===== src/rtl/fir_filter_mac.sv =====
// fir_filter_mac: multi-channel FIR filter built around one time-multiplexed
// multiplier. Each accepted sample is shifted into its channel's delay line.
// The engine then accumulates one tap product per cycle, rounds the sum and
// narrows it. The result is held on the output until the downstream side
// takes it.
// The optional macro FIR_FILTER_SAT_EN clamps the rounded result to the
// DATA_W range. When the macro is undefined, the result wraps.
module fir_filter_mac #(
  parameter int DATA_W     = 24,
  parameter int COEFF_W    = 18,
  parameter int COEFF_FRAC = 16,
  parameter int NUM_TAPS   = 8,
  parameter int NUM_CH     = 2,
  localparam int CH_W      = (NUM_CH > 1) ? $clog2(NUM_CH) : 1,
  localparam int TAP_W     = $clog2(NUM_TAPS)
) (
  input  logic               clk,
  input  logic               reset,
  input  logic               in_valid,
  output logic               in_ready,
  input  logic [DATA_W-1:0]  in_data,
  input  logic [CH_W-1:0]    in_ch,
  output logic               out_valid,
  input  logic               out_ready,
  output logic [DATA_W-1:0]  out_data,
  output logic [CH_W-1:0]    out_ch,
  input  logic               coef_we,
  input  logic [TAP_W-1:0]   coef_addr,
  input  logic [COEFF_W-1:0] coef_wdata,
  output logic               busy
);

  localparam int PROD_W = DATA_W + COEFF_W;
  localparam int ACC_W  = PROD_W + $clog2(NUM_TAPS);

  localparam logic [1:0] ST_IDLE  = 2'd0;
  localparam logic [1:0] ST_ACCUM = 2'd1;
  localparam logic [1:0] ST_ROUND = 2'd2;
  localparam logic [1:0] ST_OUT   = 2'd3;

  localparam logic signed [ACC_W-1:0]   RND_HALF = ACC_W'(64'sd1 <<< (COEFF_FRAC - 1));
  localparam logic signed [COEFF_W-1:0] H_UNITY  = COEFF_W'(64'sd1 <<< COEFF_FRAC);

  logic [1:0]                state_q, state_d;
  logic [TAP_W-1:0]          k_q, k_d;
  logic [CH_W-1:0]           ch_q, ch_d;
  logic signed [ACC_W-1:0]   acc_q, acc_d;
  logic signed [DATA_W-1:0]  x_q [NUM_CH][NUM_TAPS];
  logic signed [DATA_W-1:0]  x_d [NUM_CH][NUM_TAPS];
  logic signed [COEFF_W-1:0] h_q [NUM_TAPS];
  logic signed [COEFF_W-1:0] h_d [NUM_TAPS];
  logic                      out_valid_q, out_valid_d;
  logic [DATA_W-1:0]         out_data_q, out_data_d;
  logic [CH_W-1:0]           out_ch_q, out_ch_d;

  logic                      in_ch_ok_s;
  logic                      addr_ok_s;
  logic signed [PROD_W-1:0]  prod_s;
  logic [DATA_W-1:0]         narrow_s;

  // When the index width exactly covers the range, every index is legal.
  if (NUM_CH == (1 << CH_W)) begin : g_ch_full
    assign in_ch_ok_s = 1'b1;
  end else begin : g_ch_part
    assign in_ch_ok_s = (in_ch < CH_W'(NUM_CH));
  end

  if (NUM_TAPS == (1 << TAP_W)) begin : g_tap_full
    assign addr_ok_s = 1'b1;
  end else begin : g_tap_part
    assign addr_ok_s = (coef_addr < TAP_W'(NUM_TAPS));
  end

  // Full-precision product of the current tap; both operands are signed.
  assign prod_s = x_q[ch_q][k_q] * h_q[k_q];

`ifdef FIR_FILTER_SAT_EN
  localparam logic signed [ACC_W-1:0] SAT_MAX = ACC_W'((64'sd1 <<< (DATA_W - 1)) - 64'sd1);
  localparam logic signed [ACC_W-1:0] SAT_MIN = ACC_W'(-(64'sd1 <<< (DATA_W - 1)));
  logic signed [ACC_W-1:0] r_s;
  assign r_s = (acc_q + RND_HALF) >>> COEFF_FRAC;

  // Round half toward +inf, then clamp to the signed DATA_W range.
  always_comb begin
    if (r_s > SAT_MAX) begin
      narrow_s = SAT_MAX[DATA_W-1:0];
    end else if (r_s < SAT_MIN) begin
      narrow_s = SAT_MIN[DATA_W-1:0];
    end else begin
      narrow_s = r_s[DATA_W-1:0];
    end
  end
`else
  // Round half toward +inf, then keep the low DATA_W bits (wrap).
  always_comb begin
    narrow_s = DATA_W'((acc_q + RND_HALF) >>> COEFF_FRAC);
  end
`endif

  // Control FSM, delay-line shift, coefficient writes and MAC datapath.
  always_comb begin
    state_d     = state_q;
    k_d         = k_q;
    ch_d        = ch_q;
    acc_d       = acc_q;
    x_d         = x_q;
    h_d         = h_q;
    out_valid_d = out_valid_q;
    out_data_d  = out_data_q;
    out_ch_d    = out_ch_q;
    case (state_q)
      ST_IDLE: begin
        // The coefficient is written before the new sample's accumulation starts.
        if (coef_we && addr_ok_s) begin
          h_d[coef_addr] = coef_wdata;
        end else begin
          h_d = h_q;
        end
        if (in_valid && in_ch_ok_s) begin
          for (int t = NUM_TAPS - 1; t > 0; t--) begin
            x_d[in_ch][t] = x_q[in_ch][t-1];
          end
          x_d[in_ch][0] = in_data;
          ch_d          = in_ch;
          acc_d         = {ACC_W{1'b0}};
          k_d           = {TAP_W{1'b0}};
          state_d       = ST_ACCUM;
        end else begin
          // A sample on an out-of-range channel is consumed and dropped.
          state_d = ST_IDLE;
        end
      end
      ST_ACCUM: begin
        acc_d = acc_q + ACC_W'(prod_s);
        if (k_q == TAP_W'(NUM_TAPS - 1)) begin
          state_d = ST_ROUND;
        end else begin
          k_d = k_q + {{(TAP_W-1){1'b0}}, 1'b1};
        end
      end
      ST_ROUND: begin
        out_data_d  = narrow_s;
        out_ch_d    = ch_q;
        out_valid_d = 1'b1;
        state_d     = ST_OUT;
      end
      ST_OUT: begin
        if (out_ready) begin
          out_valid_d = 1'b0;
          state_d     = ST_IDLE;
        end else begin
          out_valid_d = 1'b1;
        end
      end
      default: begin
        out_valid_d = 1'b0;
        state_d     = ST_IDLE;
      end
    endcase
  end

  // State registers; reset restores a pass-through filter with empty delay lines.
  always_ff @(posedge clk or posedge reset) begin
    if (reset) begin
      state_q     <= ST_IDLE;
      k_q         <= {TAP_W{1'b0}};
      ch_q        <= {CH_W{1'b0}};
      acc_q       <= {ACC_W{1'b0}};
      out_valid_q <= 1'b0;
      out_data_q  <= {DATA_W{1'b0}};
      out_ch_q    <= {CH_W{1'b0}};
      for (int c = 0; c < NUM_CH; c++) begin
        for (int t = 0; t < NUM_TAPS; t++) begin
          x_q[c][t] <= {DATA_W{1'b0}};
        end
      end
      for (int t = 0; t < NUM_TAPS; t++) begin
        h_q[t] <= (t == 0) ? H_UNITY : {COEFF_W{1'b0}};
      end
    end else begin
      state_q     <= state_d;
      k_q         <= k_d;
      ch_q        <= ch_d;
      acc_q       <= acc_d;
      out_valid_q <= out_valid_d;
      out_data_q  <= out_data_d;
      out_ch_q    <= out_ch_d;
      x_q         <= x_d;
      h_q         <= h_d;
    end
  end

  assign in_ready  = (state_q == ST_IDLE);
  assign busy      = (state_q != ST_IDLE);
  assign out_valid = out_valid_q;
  assign out_data  = out_data_q;
  assign out_ch    = out_ch_q;

endmodule

===== config.mk =====
export PLATFORM = asap7
export DESIGN_NAME = fir_filter_mac
export DESIGN_NICKNAME = d
export VERILOG_FILES = /design/src/rtl/fir_filter_mac.sv
export SDC_FILE = /design/constraint.sdc
export NUM_CORES = 2
export LEC_CHECK = 0
export BUFFER_PORTS_ARGS = -buffer_cell BUFx2_ASAP7_75t_R
export CAP_MARGIN = 20
export CORE_MARGIN = 2.5
export CORE_UTILIZATION = 50
export CORNER = BC
export DETAILED_ROUTE_END_ITERATION = 10
export GPL_TIMING_DRIVEN = 0
export MAX_ROUTING_LAYER = M5
export PLACE_DENSITY = 0.71
export SYNTH_ARGS = -nofsm -noshare
export SYNTH_HDL_FRONTEND = slang
export SYNTH_SLANG_ARGS = --single-unit

===== constraint.sdc =====
# times in ps, capacitances in fF
create_clock -name clk -period 1580 [get_ports clk]
set_input_delay 79 -clock clk [delete_from_list [all_inputs] [get_ports clk]]
set_output_delay 79 -clock clk [all_outputs]
set_load 1 [all_outputs]

# Yosys cells after proc, flatten, opt, wreduce, memory -nomap -nowiden
# Index checks and enable logic that the tools add are counted.
# W data, S select, Z words.
[word_totals]
latch_bits = 0
elab_cells = 114
mem_count = 0
in_bits = 51
register_bits = 605
ramBits = 0
rom_bits = 0
[op_classes]
muxes = 50
eq_ne = 8
n_bitwise = 4
reduce_logical = 11
multipliers = 1
div_mod_pow = 0
magnitude_cmp = 6
n_addsub = 3
shifts = 0
[ops]
columns = ["cell", "n"]
rows = [
  ["$bwmux W384", 8],
  ["$demux W192 S1", 8],
  ["$mux W192", 7],
  ["$mux W168", 1],
  ["$bwmux W144", 1],
  ["$mux W144", 1],
  ["$mux W120", 1],
  ["$mux W96", 1],
  ["$pmux W45 S2", 1],
  ["$bmux W24 S3", 1],
  ["$mux W24", 3],
  ["$mux W72", 1],
  ["$bmux W18 S3", 1],
  ["$demux W18 S3", 1],
  ["$mux W18", 3],
  ["$mux W48", 1],
  ["$add A45 B42 Y45", 1],
  ["$mux W45", 1],
  ["$mul A24 B18 Y42", 1],
  ["$add A40 B17 Y40 const B", 1],
  ["$ge A4 B4 Y1 const B", 2],
  ["$ne A2 B2 Y1 const B", 4],
  ["$not A3 Y4", 2],
  ["$pmux W2 S4", 1],
  ["other kinds (18)", 30],
]

# Depth between registers and ports, before layout
[logic_depth]
ltp_word = 13
mapped_depth = 40
depth_no_buf = 31

# Worst setup path before layout
# OpenSTA, ideal clock, no wires.
[synth_timing]
path_kind = "register to register"
from = "register k_q[0]"
to = "register acc_q[29]"
t_arrival_ps = 966.5
path_buffers = 12
stages_incl_launch_ff = 37
synth_period_minus_slack_ps = 981.4
slack_ps = 598.6
required_time_ps = 1565.1
setup_time_ps = 14.9
path_cell_list = "DFFASRHQNx1 BUFx6f BUFx4f BUFx3 BUFx2 BUFx2 BUFx2 BUFx2 BUFx2 BUFx2 BUFx2 BUFx2 AND2x2 AO21x1 OA211x2 AOI211x1 BUFx2 NAND2x1 FAx1 FAx1 FAx1 FAx1 INVx1 FAx1 INVx1 FAx1 NOR2x1 XNOR2x2 NAND2x1 INVx1 AND5x1 OA21x2 AO21x1 OA21x2 AO21x1 XOR2x2 AO32x1"
[synth_between]
elab_chain_cells = 7
[synth_rtl]
columns = ["element", "line_no", "rtl"]
rows = [
  ["from (decl)", "45", "logic [TAP_W-1:0] k_q, k_d;"],
  ["from (signal assigned)", "166", "k_q <= {TAP_W{1'b0}};"],
  ["from (signal assigned)", "182", "k_q <= k_d;"],
  ["$not A3 Y4 (implied by the code) *", "75", "assign prod_s = x_q[ch_q][k_q] * h_q[k_q];"],
  ["$bmux W24 S3 / $bmux W18 S3 (equally long branches)", "75", ""],
  ["$mux W24 (implied by the code) / $mux W18 (equally long branches) (2 in series)", "75", ""],
  ["$mul A24 B18 Y42 *", "75", ""],
  ["$add A45 B42 Y45 *", "134", "acc_d = acc_q + ACC_W'(prod_s);"],
  ["$pmux W45 S2 *", "111", "case (state_q)"],
  ["to (signal assigned)", "168", "acc_q <= {ACC_W{1'b0}};"],
  ["to (decl)", "47", "logic signed [ACC_W-1:0] acc_q, acc_d;"],
]
# Mark *: on every way between the ends. The rest lies on a longest branch, timed or not. The select of a mux whose other input is x is not followed.
# A chain may end at the register's enable or synchronous reset.

# Final worst setup path
# Same ends and word-level chain as after synthesis.

==> results.tsv <==
metric	value	unit
drv_cap	0	
synth_compound_area_frac	0.194	
critPathMaxFanout	10	
ys_top_cells_by_area	DFFASRHQNx1 33%, FAx1 12%, NAND2x1 6.9%, AND2x2 5.7%, OA21x2 5.3%	
route.detailed.wl_per_inst	2.76	um
setup_viol	0	
placed_cells_incl_taps	6137	
yosys.area.top_type	DFFASRHQNx1	
antenna_cells	0	
vias_per_cell	7.72	
nets	6304	
synth_seq_area_share	0.335	
m4_wirelength	2530	um
design_area	740	um2
numClockSinks	600	
async_flop_share	1.00	
period_share	0.763	
period_minus_slack	1205	ps
grtUsageTotal	0.151	
final_antenna_net_count	0	
outcome	finished clean	
cts_setup_buffers	0	
tns	0	ps
crit_path_max_incr_delay	79	ps
cts_max_level	2	
grt_pass1_vias	42800	
die_y	41.9	um
cts_tree	built	
yosysTopAreaCellShare	0.335	
crit_type	reg2reg	
die_w	41.9	um
synth_ff_type	DFFASRHQNx1	
cts_inserted_buffers	35	
synth.avg_cell_area	0.133	um2
cpMostUsedCell	BUFx2	
portBuffers	78	
synth_comb_area_leader	simple AND/OR/NAND/NOR gates	
grt_max_degree	87	
synthAdderAreaFrac	0.130	
place_area	724	um2
drive_gt1_frac	0.311	
endpoint_kind	flop	
gp_congestion	0.704	
synthTopCellsByCount	698 x INVx1, 600 x DFFASRHQNx1, 534 x NAND2x1	
rsz0062_at_grt	false	
hold_path_class	in2reg	
ys_warn_count	1	
route.m3.wl	8440	um
start_util	0.507	
synthToLayoutAreaGrowth	8.88	%
worstSkewPairLatency	81	ps
grt_pass1_wl	25600	um
finalNonFillerCells	6201	
dp_hpwl	13600	um
hold_viol	0	
start_kind	flop	
core_area	1340	um2
relSlewSlack	0.257	
synth_area	679	um2
cts-root-buf	BUFx8	
yosys.area_share.simple	0.206	
ios	79	
cp.required	1639	ps
postCtsResizedCells	0	
placementRows	135	
skew	11.5	ps
clockBufferDepth	3	
cp_slowest_cell	FAx1	
firstDrtPassIters	8	
num_vias	47900	
clk_pin_slew	18	ps
max_freq	0.830	GHz
final_util	0.552	
drt-total-wl	17100	um
drc	0	
arrival	1265	ps
tightestPinTransition	238	ps
slew_viol_final	0	
ys_ff_latch	600	
dieArea	1750	um2
gr-total-overflow	0	
top_layer_used	M5	
yosys.cell_types.count	44	
synth_cells	5114	
drt-m2-wl	5750	um
drtIter0Drc	1098	
synthMostInstantiatedCell	INVx1	
synth_xor_area_frac	0.0512	
layout by cell type, fill, tap and decap left out, types with 14 or more instances in the layout:
master,instances
AO32x1,14
OAI21x1,33
BUFx16f,38
AND2x2,443
OAI22x1,27
TIEHIx1,600
NAND2x1,534
MAJx2,27
OR3x1,84
XOR2x2,73
OA211x2,183
NOR2x1,101
AOI21x1,266
XNOR2x2,143
BUFx2,415
AOI211x1,29
OA21x2,352
AND3x1,297
INVx1,697
DFFASRHQNx1,600
OR2x2,93
AO21x1,290
FAx1,416
layout make-up:
class | instances | area [um2]
buffer | 346 | 25.9
clock buffer | 49 | 13.1
clock inverter | 14 | 2.80
fill | 7107 | 601
inverter | 700 | 30.7
multi-input combinational | 3467 | 395
sequential | 600 | 227
tap | 338 | 9.86
tie | 600 | 26.2
timing repair buffer | 87 | 8.33
worst max-delay path: cells and delay by family (launching register included):
kind	cells	cell delay, ps
compound gates	8	220
xor+xnor	2	58
fa+ha+maj	6	330
buf+inv	16	412
flops	1	43
simple gates	4	77
state kept, by name (all words and copies together), names as in the netlist:
register / count
out_data: 24
state_q: 2
ch_q: 1
out_valid: 1
k_q: 3
acc_q: 40
x_q: 384
h_q: 144
out_ch: 1
metrics by stage:
stage | setup slack (ps) | hold slack (ps)
after floorplan | 599 | 36.9
after global placement | 401 | 38.2
after detailed placement | 396 | 38.6
after CTS | 385 | 2.51
after global routing | 334 | 4.26
final | 375 | 9.69
path summary, 6_finish.rpt:
check | to | slack (ps) | start | depth (start not counted)
max in group asynchronous | x_q[345]$_DFFE_PP0P_ | 1261 | reset | 8
setup / recovery | acc_q[29]$_DFFE_PP0P_ | 375 | k_q[0]$_DFFE_PP0P_ | 36
min in group asynchronous | h_q[52]$_DFFE_PP0P_ | 14 | reset | 3
hold reg to reg | x_q[206]$_DFFE_PP0P_ | 38 | x_q[206]$_DFFE_PP0P_ | 1
setup reg to reg | acc_q[29]$_DFFE_PP0P_ | 375 | k_q[0]$_DFFE_PP0P_ | 36
hold / removal | x_q[169]$_DFFE_PP0P_ | 10 | in_data[1] | 2
routing by layer:
layer / up-vias / global-route usage
M5: 0 / 0.0180
M2: 27700 / 0.275
M4: 273 / 0.0348
M6: 0 / -
M7: - / -
M1: 16300 / -
M3: 3595 / 0.237
logic make-up (layout without fill, tap and decap cells):
logic type               after synthesis  after routing
AND/OR/NAND/NOR                     1589           1589
AO/OA/AOI/OAI                       1218           1218
buffers and inverters               1046           1196
flip-flops                           600            600
adder cells (fa/ha/maj)              443            443
XOR/XNOR                             217            217
other                                  1            600
what timing repair did:
| item | 4_1_cts | 5_1_grt |
|---|---|---|
| endpoints found under the hold margin | 11 | 0 |
| hold buffers | 1 | 0 |
| endpoints found under the setup margin | 0 | 0 |
Power is left out: the tool's default activity adds up to more than one toggle a clock period on the data nets, which glitch-free logic cannot reach.
